## src/rtl/spi_pkg.sv

```systemverilog
// Shared types and helpers for the SPI master: FSM states, CTRL bit positions,
// the latched transfer configuration and word-width decoding.
package spi_pkg;

    typedef enum logic [1:0] {
        ST_IDLE  = 2'd0,
        ST_LOAD  = 2'd1,
        ST_SHIFT = 2'd2,
        ST_DONE  = 2'd3
    } spi_state_e;

    localparam int CTRL_EN     = 0;
    localparam int CTRL_START  = 1;
    localparam int CTRL_MSB    = 2;
    localparam int CTRL_CPOL   = 3;
    localparam int CTRL_CPHA   = 4;
    localparam int CTRL_WLO    = 5;
    localparam int CTRL_WHI    = 6;
    localparam int CTRL_RSVD   = 7;
    localparam int CTRL_IRQ_EN = 8;

    typedef struct packed {
        logic       msb;
        logic       cpol;
        logic       cpha;
        logic [1:0] wcode;
    } spi_cfg_t;

    function automatic logic [5:0] width_bits(input logic [1:0] code);
        case (code)
            2'b00:   return 6'd8;
            2'b01:   return 6'd16;
            2'b10:   return 6'd24;
            default: return 6'd32;
        endcase
    endfunction

    function automatic logic [31:0] width_mask(input logic [5:0] w);
        return (w == 6'd32) ? 32'hFFFF_FFFF : ((32'd1 << w) - 32'd1);
    endfunction

endpackage

```

## src/rtl/spi_clk_gen.sv

```systemverilog
// SCK half-period timer: latches the bit rate at load and emits a one-cycle
// tick every half-period while running, flagged as leading or trailing edge.
module spi_clk_gen (
    input  logic        clk,
    input  logic        rst_n,
    input  logic        load,
    input  logic        run,
    input  logic [31:0] bitrate,
    output logic        tick,
    output logic        lead,
    output logic        trail
);

    logic [31:0] half_q;
    logic [31:0] cnt;
    logic        phase;

    // A bit rate of zero behaves as one so SCK can never stall.
    always_ff @(posedge clk or negedge rst_n) begin
        if (!rst_n) begin
            half_q <= 32'd1;
            cnt    <= 32'd0;
            phase  <= 1'b0;
        end else if (load) begin
            half_q <= (bitrate == 32'd0) ? 32'd1 : bitrate;
            cnt    <= (bitrate == 32'd0) ? 32'd0 : bitrate - 32'd1;
            phase  <= 1'b0;
        end else if (tick) begin
            cnt    <= half_q - 32'd1;
            phase  <= ~phase;
        end else if (run) begin
            cnt    <= cnt - 32'd1;
        end
    end

    assign tick  = run && (cnt == 32'd0);
    assign lead  = tick & ~phase;
    assign trail = tick &  phase;

endmodule

```

## src/rtl/spi_logic_master.sv

```systemverilog
// SPI master datapath and FSM (IDLE/LOAD/SHIFT/DONE) for the SoC SPI peripheral.
// Define SPI_LOGIC_MASTER_IRQ_EN to build the completion interrupt; otherwise IRQ_SPI is 0.
module spi_logic_master
    import spi_pkg::*;
(
    input  logic        clk_cpu,
    input  logic        rst,
    input  logic [31:0] SPI_BITRATE,
    input  logic [31:0] SPI_DATA_OUT,
    output logic [31:0] SPI_DATA_IN,
    input  logic [8:0]  SPI_CTRL,
    output logic        SCK,
    output logic        MOSI,
    input  logic        MISO,
    output logic        SS,
    output logic        IRQ_SPI
);

    spi_state_e  state;
    spi_cfg_t    cfg;
    logic        start_q;
    logic [31:0] tx_sr;
    logic [31:0] rx_sr;
    logic [6:0]  edge_cnt;
    logic        tick, lead, trail;

    logic        en;
    logic        start_rise;
    logic [5:0]  wid_live;
    logic [5:0]  width;
    logic [31:0] tx_masked;
    logic [31:0] tx_aligned;
    logic        first_bit;
    logic        sample_edge;
    logic        drive_edge;
    logic [31:0] rx_next;
    logic [31:0] rx_final;

    assign en         = SPI_CTRL[CTRL_EN];
    assign start_rise = SPI_CTRL[CTRL_START] & ~start_q;
    assign wid_live   = width_bits(SPI_CTRL[CTRL_WHI:CTRL_WLO]);
    assign width      = width_bits(cfg.wcode);

    // MSB-first words are pre-shifted so the outgoing bit always sits at bit 31.
    assign tx_masked  = SPI_DATA_OUT & width_mask(wid_live);
    assign tx_aligned = SPI_CTRL[CTRL_MSB] ? (tx_masked << (6'd32 - wid_live)) : tx_masked;
    assign first_bit  = SPI_CTRL[CTRL_MSB] ? tx_aligned[31] : tx_aligned[0];

    assign sample_edge = cfg.cpha ? trail : lead;
    assign drive_edge  = cfg.cpha ? lead  : trail;
    assign rx_next     = cfg.msb ? {rx_sr[30:0], MISO} : {MISO, rx_sr[31:1]};
    assign rx_final    = cfg.msb ? rx_sr : (rx_sr >> (6'd32 - width));

    spi_clk_gen u_clk_gen (
        .clk     (clk_cpu),
        .rst_n   (rst),
        .load    (state == ST_LOAD),
        .run     (state == ST_SHIFT),
        .bitrate (SPI_BITRATE),
        .tick    (tick),
        .lead    (lead),
        .trail   (trail)
    );

    always_ff @(posedge clk_cpu or negedge rst) begin
        if (!rst) begin
            state       <= ST_IDLE;
            cfg         <= '0;
            start_q     <= 1'b0;
            tx_sr       <= 32'd0;
            rx_sr       <= 32'd0;
            edge_cnt    <= 7'd0;
            SPI_DATA_IN <= 32'd0;
            SCK         <= 1'b0;
            MOSI        <= 1'b0;
            SS          <= 1'b1;
        end else begin
            start_q <= SPI_CTRL[CTRL_START];
            if (!en) begin
                state    <= ST_IDLE;
                edge_cnt <= 7'd0;
                SCK      <= 1'b0;
                MOSI     <= 1'b0;
                SS       <= 1'b1;
            end else begin
                case (state)
                    ST_IDLE: begin
                        SS   <= 1'b1;
                        SCK  <= SPI_CTRL[CTRL_CPOL];
                        MOSI <= 1'b0;
                        if (start_rise) state <= ST_LOAD;
                    end
                    ST_LOAD: begin
                        cfg.msb   <= SPI_CTRL[CTRL_MSB];
                        cfg.cpol  <= SPI_CTRL[CTRL_CPOL];
                        cfg.cpha  <= SPI_CTRL[CTRL_CPHA];
                        cfg.wcode <= SPI_CTRL[CTRL_WHI:CTRL_WLO];
                        tx_sr     <= tx_aligned;
                        rx_sr     <= 32'd0;
                        edge_cnt  <= 7'd0;
                        SCK       <= SPI_CTRL[CTRL_CPOL];
                        MOSI      <= first_bit;
                        SS        <= 1'b0;
                        state     <= ST_SHIFT;
                    end
                    ST_SHIFT: begin
                        // The tick after the last SCK edge only pads out the final half-period.
                        if (tick) begin
                            if (edge_cnt == {width, 1'b0}) begin
                                state <= ST_DONE;
                            end else begin
                                SCK      <= ~SCK;
                                edge_cnt <= edge_cnt + 7'd1;
                                if (sample_edge) rx_sr <= rx_next;
                                if (drive_edge) begin
                                    tx_sr <= cfg.msb ? {tx_sr[30:0], 1'b0} : {1'b0, tx_sr[31:1]};
                                    if (cfg.cpha) MOSI <= cfg.msb ? tx_sr[31] : tx_sr[0];
                                    else          MOSI <= cfg.msb ? tx_sr[30] : tx_sr[1];
                                end
                            end
                        end
                    end
                    ST_DONE: begin
                        SPI_DATA_IN <= rx_final;
                        SCK         <= cfg.cpol;
                        MOSI        <= 1'b0;
                        SS          <= 1'b1;
                        state       <= ST_IDLE;
                    end
                    default: state <= ST_IDLE;
                endcase
            end
        end
    end

`ifdef SPI_LOGIC_MASTER_IRQ_EN
    logic irq_q;
    logic irq_en_q;
    logic ctrl_unused;

    assign ctrl_unused = SPI_CTRL[CTRL_RSVD];

    // Level interrupt: set alongside SS rising, held until the next load or EN drop.
    always_ff @(posedge clk_cpu or negedge rst) begin
        if (!rst) begin
            irq_q    <= 1'b0;
            irq_en_q <= 1'b0;
        end else if (!en) begin
            irq_q    <= 1'b0;
        end else if (state == ST_LOAD) begin
            irq_q    <= 1'b0;
            irq_en_q <= SPI_CTRL[CTRL_IRQ_EN];
        end else if (state == ST_DONE) begin
            irq_q    <= irq_en_q;
        end
    end

    assign IRQ_SPI = irq_q;
`else
    logic [1:0] ctrl_unused;

    assign ctrl_unused = {SPI_CTRL[CTRL_IRQ_EN], SPI_CTRL[CTRL_RSVD]};
    assign IRQ_SPI     = 1'b0;
`endif

endmodule

```

## config.mk

```make
export PLATFORM = asap7
export DESIGN_NAME = spi_logic_master
export DESIGN_NICKNAME = d
export VERILOG_FILES = /design/src/rtl/spi_pkg.sv /design/src/rtl/spi_clk_gen.sv /design/src/rtl/spi_logic_master.sv
export SDC_FILE = /design/constraint.sdc
export NUM_CORES = 1
export LEC_CHECK = 0
export BUFFER_PORTS_ARGS = -buffer_cell BUFx4_ASAP7_75t_R
export CORE_ASPECT_RATIO = 1.5
export CORE_MARGIN = 1.5
export CORE_UTILIZATION = 40
export CORNER = TC
export DETAILED_ROUTE_END_ITERATION = 10
export SETUP_SLACK_MARGIN = 15.0
export SYNTH_ARGS = -nofsm -noshare
export SYNTH_HDL_FRONTEND = slang
export SYNTH_SLANG_ARGS = --single-unit
```

## constraint.sdc

```tcl
# times in ps, capacitances in fF
create_clock -name clk_cpu -period 1405 [get_ports clk_cpu]
set_clock_uncertainty 5 [all_clocks]
set_input_delay 70.25 -clock clk_cpu [delete_from_list [all_inputs] [get_ports clk_cpu]]
set_output_delay 70.25 -clock clk_cpu [all_outputs]
set_load 2 [all_outputs]
```

Word level (Yosys, flattened, before mapping)
Cells that the tools add are included.

word-level totals
  register bits after elaboration = 179
  word-level logic and storage cells = 120
  output and inout bits = 36
  input bits = 76

cells by class
  mux-type cells = 48
  shift-type cells = 3
  bitwise operators = 7
  add/sub/neg operators = 7
  eq/ne operators = 20
  reductions and logical operators = 19

operators by type and width
  cell                     number
  $mux W32                 16
  $pmux W32 S2             2
  $sub A32 B1 Y32 const B  4
  $logic_not A32 Y1        2
  $pmux W6 S3              2
  $and A32 B32 Y32         1
  $shl A1 B6 Y32 const A   1
  $shl A32 B6 Y32          1
  $shr A32 B6 Y32          1
  $mux W7                  3
  $mux W1                  16
  $ne A3 B3 Y1 const B     5
  $pmux W7 S2              1
  $sub A6 B6 Y6 const A    2
  $reduce_and A5 Y1        2
  $reduce_and A3 Y1        3
  $eq A2 B2 Y1 const B     4
  $mux W2                  4
  $ne A2 B2 Y1 const B     4
  $pmux W2 S4              1
  $add A7 B1 Y7 const B    1
  $eq A7 B7 Y1             1
  $eq A2 B1 Y1 const B     3
  $eq A6 B6 Y1 const B     1
  12 further kinds         23

Depth between registers and ports, before layout
Gate-level depths: netlist of run 1.

  depth after elaboration = 11
  gate-level depth with buffers = 12
  gate-level depth less buffers = 9

Hierarchy
From an unflattened synthesis of run 1, not the netlist that was laid out.

unflattened totals
  cell total of the unflattened synthesis = 1426
  area total of the unflattened synthesis = 190.488 um2

by module, submodules not included
  module            instances  sequential area each (um2)  area each (um2)  cells an instance
  spi_logic_master  1          43.215                      117.004          878
  spi_clk_gen       1          24.640                      73.483           548

Worst setup path after synthesis of run 1
No wires, ideal clock.

  kind = in2reg
  start = input SPI_BITRATE[1]
  end = register u_clk_gen.cnt[15]
  setup time = 8.5 ps
  arrival time = 525.6 ps
  stages = 11
  slack = 865.9 ps
  buffers on the path = 2
  data required time = 1391.5 ps
  path through = OR5x1 > OR5x1 > BUFx3 > OR5x1 > OR4x1 > OR3x1 > OR5x1 > OA21x2 > BUFx3 > AO21x1 > OA211x2

on the way
  cells in the longest elaborated chain, start to end = 3
  elaborated cells on any way between the ends = 4
  classes of those cells = add/sub: 1; mux: 2; reduce/logical: 1

ends and longest elaborated chain
  element                                                      RTL line               source
  start, declared                                              spi_logic_master.sv:8  input logic [31:0] SPI_BITRATE,
  $sub A32 B1 Y32 / $logic_not A32 Y1 (equally long branches)  spi_clk_gen.sv:26      cnt <= (bitrate == 32'd0) ? 32'd0 : bitrate - 32'd1;
  $mux W32 (*)                                                 spi_clk_gen.sv:26
  $mux W32 (*)                                                 spi_clk_gen.sv:24      end else if (load) begin
  end signal, assigned                                         spi_clk_gen.sv:26
  end signal, assigned                                         spi_clk_gen.sv:29      cnt <= half_q - 32'd1;
  end signal, assigned                                         spi_clk_gen.sv:32      cnt <= cnt - 32'd1;
  end, declared                                                spi_clk_gen.sv:15      logic [31:0] cnt;

Mark *: on every way between the ends. The rest lies on a longest branch, timed or not.
A chain may end at the register's enable or synchronous reset.

Final worst setup path of run 1
  start = register state[1]
  end = register u_clk_gen.cnt[28]

on the way
  cells in the longest elaborated chain, start to end = 4
  elaborated cells on any way between the ends = 6
  classes of those cells = eq/ne: 2; mux: 2; reduce/logical: 2

ends and longest elaborated chain
  element                 RTL line                source
  start, declared         spi_logic_master.sv:19  spi_state_e state;
  start signal, assigned  spi_logic_master.sv:67  state <= ST_IDLE;
  start signal, assigned  spi_logic_master.sv:80  state <= ST_IDLE;
  start signal, assigned  spi_logic_master.sv:91  if (start_rise) state <= ST_LOAD;
  $eq A2 B2 Y1            spi_logic_master.sv:58  .run (state == ST_SHIFT),
  $logic_and A1 B1 Y1     spi_clk_gen.sv:36       assign tick = run && (cnt == 32'd0);
  $mux W32                spi_clk_gen.sv:28       end else if (tick) begin
  $mux W32                spi_clk_gen.sv:24

Parallel ways exist; a longest one is shown, timed or not.

==> out/results.tsv, run 1 <==
metric	value	unit
status	finished, violations left	
violations	hold timing	
critPathMaxFanout	48	
final_cell_count_no_fill	1753	
tritoncts	done	
vias	13489	
core_region_area	434	um2
maxCapViolCount	0	
regArea	67.9	um2
yosysSeqAreaShare	38.5	%
clock_sinks	179	
cts.htree.levels	4	
synth_comb_area_leader	compound AO/OA/AOI/OAI gates	
fin_area	204	um2
cp.arrival	751	ps
hold_buffers	1	
grt_start_max_net_pins	98	
ys_seq_elements	179	
power_leakage	149	nW
synth-simple-area-share	20.6	%
postCtsSetupRepairBufs	0	
cts_buffers	17	
cts_root_buf	BUFx8	
synth_top_area_share	38.5	%
synth_compound_area_share	29.9	%
hp-class	in -> async	
synth.distinct_cells	36	
wl_m3	2350	um
wl	4340	um
ctsResizeCount	0	
die-width	20.1	um
io_pins	112	
drive_gt1_share	32.3	%
dr_wl_m4	329	um
finalHoldViolCount	2	
period_minus_slack	682	ps
reg2reg_from	state[1]	
synth_area_leaders	DFFASRHQNx1 (38%), AO21x1 (6.9%), OA21x2 (6.6%)	
gp_congestion	0.560	
fin_ws	723	ps
ctsLongestPathBuffers	2	
period_share	48.5	%
tightest_slew	311	ps
whs	-4.14	ps
cp_data_required_time	1474	ps
fmax	1470	MHz
drv_slew	0	
drtIter0Drc	418	
layout.nets	1628	
portBuffers	108	
synthArstFlopShare	100	%
insertion_delay	86	ps
syn_inst	1327	
wire_per_inst	2.48	um
fp.dieArea	579	um2
rsz0062_at_grt	false	
num_rows	94	
critPathCaptureType	flop	
dp_hpwl	3020	um
synth.most_common_cell	DFFASRHQNx1	
grt_pass1_wl	6630	um
die_y	28.7	um
syn_to_final_growth	15.7	%
clk_pin_slew	16	ps
setup_viol	0	
synthAdderAreaFrac	0.0744	%
rr_worst_depth	11	
yosysWarnings	1	
wl_m2	1550	um
grt.overflow.total	0	
dp_cells	1718	
synth_largest_area_cell	DFFASRHQNx1	
ir_drop	1240	uV
yosys-top-cells-count	DFFASRHQNx1 (179), AO21x1 (139), INVx1 (125), NAND2x1 (118), OA21x2 (114)	
r2r_slack	723	ps
synth.avg_cell_area	0.133	um2
start_util	40.6	%
path_class	reg -> reg	
multiInputGateArea	96.2	um2
synthXorXnorAreaFrac	3.91	%
crit_path_start_kind	flop	
first_pass_iters	4	
ant_nets	0	
fin_tns_setup	0	ps
grt_pass1_vias	12271	
synth_flop_cell	DFFASRHQNx1	
rr_endpoint	u_clk_gen.cnt[28]	
route.detailed.drc	0	
max_slew_margin	2.95	%
dpl-instance-area	195	um2
track_usage	8.87	%
viasPerCell	7.69	
pwr_density_cell	3060	nW/um2
syn_area	176	um2
diodes	0	
n_fill_cell	2372	
place_ws	732	ps
## metal layers
layer | GRT usage (%) | share of wire, % | up-vias
M1 | - | - | 4971
M2 | 19.0 | 36 | 7716
M3 | 19.9 | 54 | 719
M4 | 1.80 | 7.6 | 83
M5 | 2.11 | 2.6 | 0
M6 | 0 | 0 | 0
M7 | 0 | 0 | -
## per-stage QoR
| stage | hold slack (ps) | power [mW] | util [%] |
|---|---|---|---|
| global route | 4.77 | 0.645 | 47.0 |
| CTS | 6.00 | 0.626 | 46.8 |
| floorplan | 38.6 | 0.416 | - |
| finish | -4.14 | 0.625 | 47.0 |
| detailed placement | 52.6 | 0.460 | 44.8 |
| global placement | 52.4 | 0.459 | 44.8 |
## worst max-delay path, stage by stage (launching register included)
cell	delay (ps)
DFFASRHQNx1	56
BUFx3	42
INVx1	43
NAND2x1	65
BUFx3	92
OA21x2	47
AO21x1	25
AND4x1	72
AND4x1	82
AND5x1	59
XNOR2x2	39
AO221x1	28
## how the worst max path moves through the flow
stage,depth (start not counted),from,slack (ps),to
final,11,state[1],723,u_clk_gen.cnt[28]
after global placement,11,state[1],734,u_clk_gen.cnt[28]
after global routing,11,state[1],705,u_clk_gen.cnt[28]
after floorplan,11,SPI_BITRATE[1],866,u_clk_gen.cnt[15]
after CTS,11,state[1],728,u_clk_gen.cnt[28]
after detailed placement,11,state[1],732,u_clk_gen.cnt[28]
## final cells by class
type,count,area share (%)
Clock inverter,14,1.51
Clock buffer,18,2.70
Timing Repair Buffer,121,6.15
Multi-Input combinational cell,928,47.1
Tie cell,180,3.86
Sequential cell,179,33.3
Inverter,125,2.69
Tap cell,188,2.69
## layout by cell type (no fill, tap or decap), types with 3 or more instances in the layout
cell type	Yosys	final
OA21x2	114	114
AND3x1	36	36
OA222x2	8	8
AO222x2	7	7
AO32x1	22	22
AND5x1	8	8
CKINVDCx5p33	0	5
XOR2x2	9	9
XNOR2x2	34	34
OR4x1	6	6
AND4x1	36	36
OR5x1	6	6
NAND2x1	118	118
AO21x1	139	138
OA211x2	81	81
AO221x1	18	18
AOI21x1	29	29
OAI21x1	32	32
OAI22x1	14	14
OR3x1	42	42
INVx5	0	3
OR2x2	27	27
OA22x2	5	5
BUFx16f	0	16
DFFASRHQNx1	179	179
BUFx4	0	107
TIEHIx1	1	179
INVx1	125	124
AND2x2	63	63
BUFx3	3	9
NOR2x1	58	58
AO22x1	8	8
## where the power goes
| part | internal (mW) | leakage [nW] | switching (mW) |
|---|---|---|---|
| combinational | 0.125 | 107 | 0.103 |
| clock | 0.0905 | 10.8 | 0.0751 |
| sequential | 0.181 | 30.8 | 0.0500 |
| total | 0.397 | 149 | 0.228 |
## state kept, by name, summed over array words and instances, names as in the netlist
register	flops
MOSI	1
SCK	1
SPI_DATA_IN	32
SS	1
cfg	5
edge_cnt	7
rx_sr	32
start_q	1
state	2
tx_sr	32
u_clk_gen.cnt	32
u_clk_gen.half_q	32
u_clk_gen.phase	1
## cells by family (layout without fill, tap and decap cells)
family | Yosys count | in the layout
flops | 179 | 179
simple gates | 402 | 402
other cells | 2 | 180
compound gates | 482 | 482
xor+xnor | 43 | 43
buf+inv | 218 | 278
fa+ha+maj | 1 | 1
Power figures use the tool's default switching activity.
==> run 2: changes to the inputs <==
- ABC_AREA: default -> 1
- clock period: 1405 -> 710 ps (I/O delays scaled with it)
==> out/results.tsv, run 2 <==
metric	value	unit
insertion_delay	83	ps
power_leakage	170	nW
maxCapViolCount	0	
final_common_cell	INVx1	
hold_buffers	78	
tritoncts	done	
grt_pass1_wl	7240	um
ir_drop	3140	uV
synth_largest_area_cell	DFFASRHQNx1	
rsz0062_at_grt	false	
multiInputGateArea	113	um2
crit_start	state[1]	
rr_worst_depth	9	
cp_data_required_time	765	ps
drtIter0Drc	324	
r2r_slack	126	ps
critPathCaptureType	flop	
crit_path_start_kind	flop	
max_slew_margin	14.1	%
syn_area	198	um2
fin_tns_setup	0	ps
synth_top_area_share	34.3	%
yosysSeqAreaShare	34.3	%
postCtsSetupRepairBufs	0	
syn_inst	1591	
final_cell_count_no_fill	2114	
cp_slowest_cell	NAND3x2	
wire_per_inst	2.18	um
dpl-instance-area	216	um2
pwr-share-comb	42.1	%
synth_area_leaders	DFFASRHQNx1 (34%), NOR2x1 (8.5%), AO21x1 (8.4%)	
wl	4610	um
ant_nets	0	
viasPerCell	6.86	
gp_congestion	0.563	
synth.distinct_cells	43	
syn_to_final_growth	16.1	%
drv_slew	0	
power.switching	0.588	mW
p_total	1.44	mW
clk_pin_slew	15	ps
fin_area	230	um2
crit_end	tx_sr[22]	
drive_gt1_share	25.8	%
tightest_slew	275	ps
die_y	30.2	um
layout.nets	1977	
cts_root_buf	BUFx8	
first_pass_iters	4	
grt_start_max_net_pins	97	
path_cells	NOR2x1 > NAND3x2 > NOR2x1 > OA21x2 > NOR2x2 > NOR2x2 > BUFx6f > NAND2x1 > OA21x2	
hp-class	in -> reg	
p_int	0.853	mW
grt_pass1_vias	13651	
period_share	82.2	%
ctsLongestPathBuffers	2	
swShare	40.8	%
status	finished, final reports clean	
reg2reg_from	state[1]	
yosys-top-cells-count	INVx1 (198), NOR2x1 (192), AO21x1 (191), DFFASRHQNx1 (179), NAND2x1 (137)	
synthArstFlopShare	100	%
yosysWarnings	1	
io_pins	112	
cts_buffers	17	
cts.htree.levels	4	
fmax	1710	MHz
portBuffers	108	
final_cell_mix	INVx1 (197), NOR2x1 (192), AO21x1 (191)	
start_util	40.5	%
grt.overflow.total	0	
die-width	21.2	um
setup_viol	0	
rr_endpoint	tx_sr[22]	
critPathMaxFanout	28	
route.detailed.drc	0	
fp.dieArea	640	um2
vias	14496	
ys_seq_elements	179	
period_minus_slack	584	ps
ctsResizeCount	0	
cp.arrival	638	ps
pwr_density_cell	6280	nW/um2
dp_cells	2004	
n_fill_cell	2621	
finalHoldViolCount	0	
synth.avg_cell_area	0.124	um2
synth_flop_cell	DFFASRHQNx1	
synth.most_common_cell	INVx1	
diodes	0	
clock_sinks	179	
core_region_area	488	um2
p_seq_share	35.5	%
track_usage	8.66	%
dp_hpwl	3390	um
regArea	67.9	um2
path_class	reg -> reg	
clkPwrFrac	22.5	%
num_rows	100	
cp_slowest_stage_delay	107	ps
run 2: cell types whose count changed after synthesis, moves of 18 or more:
cell	change
BUFx2	-25
NOR2x1	+134
OR2x2	-25
OA211x2	-72
AOI21x1	+62
NAND2x1	+19
AND4x1	-36
AO21x1	+52
OAI21x1	+64
AOI22x1	+20
XNOR2x2	-31
NOR2x2	+18
INVx1	+73
run 2: critical path: cells and delay by family (launching register included):
kind            cells  cell delay (ps)
simple gates        6              328
flops               1               93
compound gates      2               60
buf+inv             1               51
run 2: how the worst min path moves through the flow:
stage	startpoint	to	slack, ps	cells after the start
global route	SPI_DATA_OUT[5]	tx_sr[5]	1	3
detailed placement	SPI_CTRL[1]	start_q	45	1
floorplan	rst	SS	4	0
finish	SPI_DATA_OUT[20]	tx_sr[28]	4	4
global placement	SPI_CTRL[1]	start_q	44	1
CTS	SPI_DATA_OUT[5]	tx_sr[5]	0.3	3
run 2: cell type report:
type	count	share of cell area [%]
tie	180	3.43
timing repair buffer	201	7.96
clock inverter	11	0.673
multi-input combinational	1117	49.3
sequential	179	29.6
clock buffer	21	2.60
inverter	205	3.98
tap	200	2.54
run 2: cell families after synthesis:
family / share of synthesized area, %
XOR/XNOR: 2.12
flip-flops: 34.3
AO/OA/AOI/OAI: 29.7
buffers and inverters: 8.46
AND/OR/NAND/NOR: 25.4
other: 0.0442
run 2: power groups by stage:
stage | Combinational (mW) | Sequential (mW) | Clock (mW)
after floorplan | 0.516 | 0.496 | 0
after global placement | 0.595 | 0.516 | 0
after detailed placement | 0.598 | 0.517 | 0
after CTS | 0.607 | 0.512 | 0.328
after global routing | 0.638 | 0.519 | 0.336
final | 0.606 | 0.511 | 0.324
run 2: routing by layer:
metal | track usage, % | up-vias | wire (um)
M2 | 17.8 | 8252 | 1660
M4 | 1.60 | 71 | 235
M1 | - | 5673 | -
M6 | 0 | 0 | 0
M7 | 0 | - | 0
M5 | 1.91 | 0 | 100
M3 | 20.3 | 500 | 2620
run 2: metrics by stage:
step	hold WS, ps	worst slack [ps]	utilization (%)
6_report	3.87	126	47.0
5_1_grt	1.37	107	47.0
3_3_place_gp	44.3	143	44.3
4_1_cts	0.263	136	47.0
3_5_place_dp	44.7	138	44.3
2_1_floorplan	3.83	323	-
==> run 3: changes to the inputs <==
- clock period: 710 -> 486 ps (I/O delays scaled with it)
==> out/results.tsv, run 3 (synthesized netlist as in run 2, its figures left out) <==
metric	value	unit
wl	4680	um
period_minus_slack	444	ps
grt_pass1_vias	14015	
final_common_cell	INVx1	
fin_tns_setup	0	ps
place_ws	33.4	ps
insertion_delay	82	ps
syn_to_final_growth	18.2	%
max_slew_margin	34.4	%
drive_gt1_share	27.8	%
hold_start	SPI_DATA_OUT[28]	
grt_use_m3	21.0	%
ir_drop	4240	uV
cts.htree.levels	4	
rsz0062_at_grt	false	
status	finished, final reports clean	
dp_hpwl	3450	um
start_util	40.5	%
route.detailed.drc	0	
power_leakage	177	nW
drv_slew	0	
crit_path_start_kind	flop	
num_rows	100	
final_core_util	47.9	%
grt_pass1_wl	7350	um
grt_busiest_layer	M3	
drtIter0Drc	270	
crit_start	u_clk_gen.cnt[4]	
cp_slowest_stage_delay	77	ps
final_cell_count_no_fill	2169	
tritoncts	done	
fmax	2250	MHz
cts_root_buf	BUFx8	
die-width	21.2	um
diodes	0	
ant_nets	0	
die_y	30.2	um
first_pass_iters	4	
critPathCaptureType	flop	
ctsLongestPathBuffers	2	
core_region_area	488	um2
cp_data_required_time	540	ps
track_usage	8.81	%
clk_pin_slew	15	ps
dp_cells	2018	
fin_ws	41.8	ps
io_pins	112	
use_m2	17.9	%
finalHoldViolCount	0	
maxCapViolCount	0	
portBuffers	108	
tightest_slew	210	ps
cp_slowest_cell	DFFASRHQNx1	
layout.nets	2032	
reg2reg_from	u_clk_gen.cnt[4]	
p_total	2.13	mW
grt.overflow.total	0	
grt_start_max_net_pins	85	
cts_buffers	17	
grt_use_m4	1.44	%
fp.dieArea	640	um2
viasPerCell	6.80	
critPathMaxFanout	64	
period_share	91.4	%
hp-class	in -> reg	
setup_viol	0	
final_cell_mix	INVx1 (197), NOR2x1 (192), AO21x1 (191)	
pwr_density_cell	9090	nW/um2
path_class	reg -> reg	
cp.arrival	499	ps
vias	14755	
wire_per_inst	2.16	um
path_cells	NAND2x1 > NOR2x1 > NAND2x1 > NOR2x2 > NAND3x2 > BUFx6f > NOR2x1 > OA21x2 > NOR2x2 > NOR2x2 > BUFx10 > NAND2x1 > OA21x2	
clock_sinks	179	
gp_congestion	0.558	
run 3: changes by cell type in the layout (fill, tap and decap cells not counted), sizes merged:
| cell | delta |
|---|---|
| BUF | +57 |
| CKINVDC | -2 |
run 3: report_power, final:
part           total, mW  switching (mW)  internal [mW]
clock network      0.469           0.192          0.277
logic              0.918           0.509          0.408
registers          0.738           0.155          0.583
total               2.13           0.857           1.27
run 3: path summary, 6_finish.rpt:
check | to | slack (ps) | cells past startpoint
min | tx_sr[28] | 5 | 5
max | tx_sr[20] | 42 | 13
min in group asynchronous | SS | 12 | 5
min reg2reg | SPI_DATA_IN[23] | 51 | 1
max in group asynchronous | rx_sr[21] | 388 | 5
max reg2reg | tx_sr[20] | 42 | 13
run 3: timing repair:
item,in CTS,in global routing
hold buffers,110,0
setup endpoints to repair,0,6
setup buffers,0,9
hold endpoints to repair,153,0
run 3: metal layers:
| metal | wire length (um) | vias up |
|---|---|---|
| M1 | - | 5786 |
| M2 | 1620 | 8343 |
| M3 | 2700 | 548 |
| M4 | 260 | 78 |
| M5 | 91 | 0 |
| M6 | 0 | 0 |
| M7 | 0 | - |
run 3: layout make-up:
class / instances / area, um2
Fill cell: 2653 / 255
Multi-Input combinational cell: 1117 / 113
Sequential cell: 179 / 67.9
Timing Repair Buffer: 256 / 22.9
Inverter: 205 / 9.14
Tie cell: 180 / 7.87
Clock buffer: 23 / 6.21
Tap cell: 200 / 5.83
Clock inverter: 9 / 0.846
run 3: metrics by stage:
step	cell area [um2]	hold slack (ps)
2_1_floorplan	206	-7.37
3_3_place_gp	218	33.1
3_5_place_dp	218	33.1
4_1_cts	233	0.116
5_1_grt	234	1.22
6_report	234	4.73
run 3: critical path, delay by kind of cell, from the launching register on:
| family | cells | cell delay (ps) |
|---|---|---|
| and+or+nand+nor | 9 | 192 |
| AOI/OAI and AO/OA | 2 | 55 |
| DFF | 1 | 77 |
| buffers and inverters | 2 | 73 |
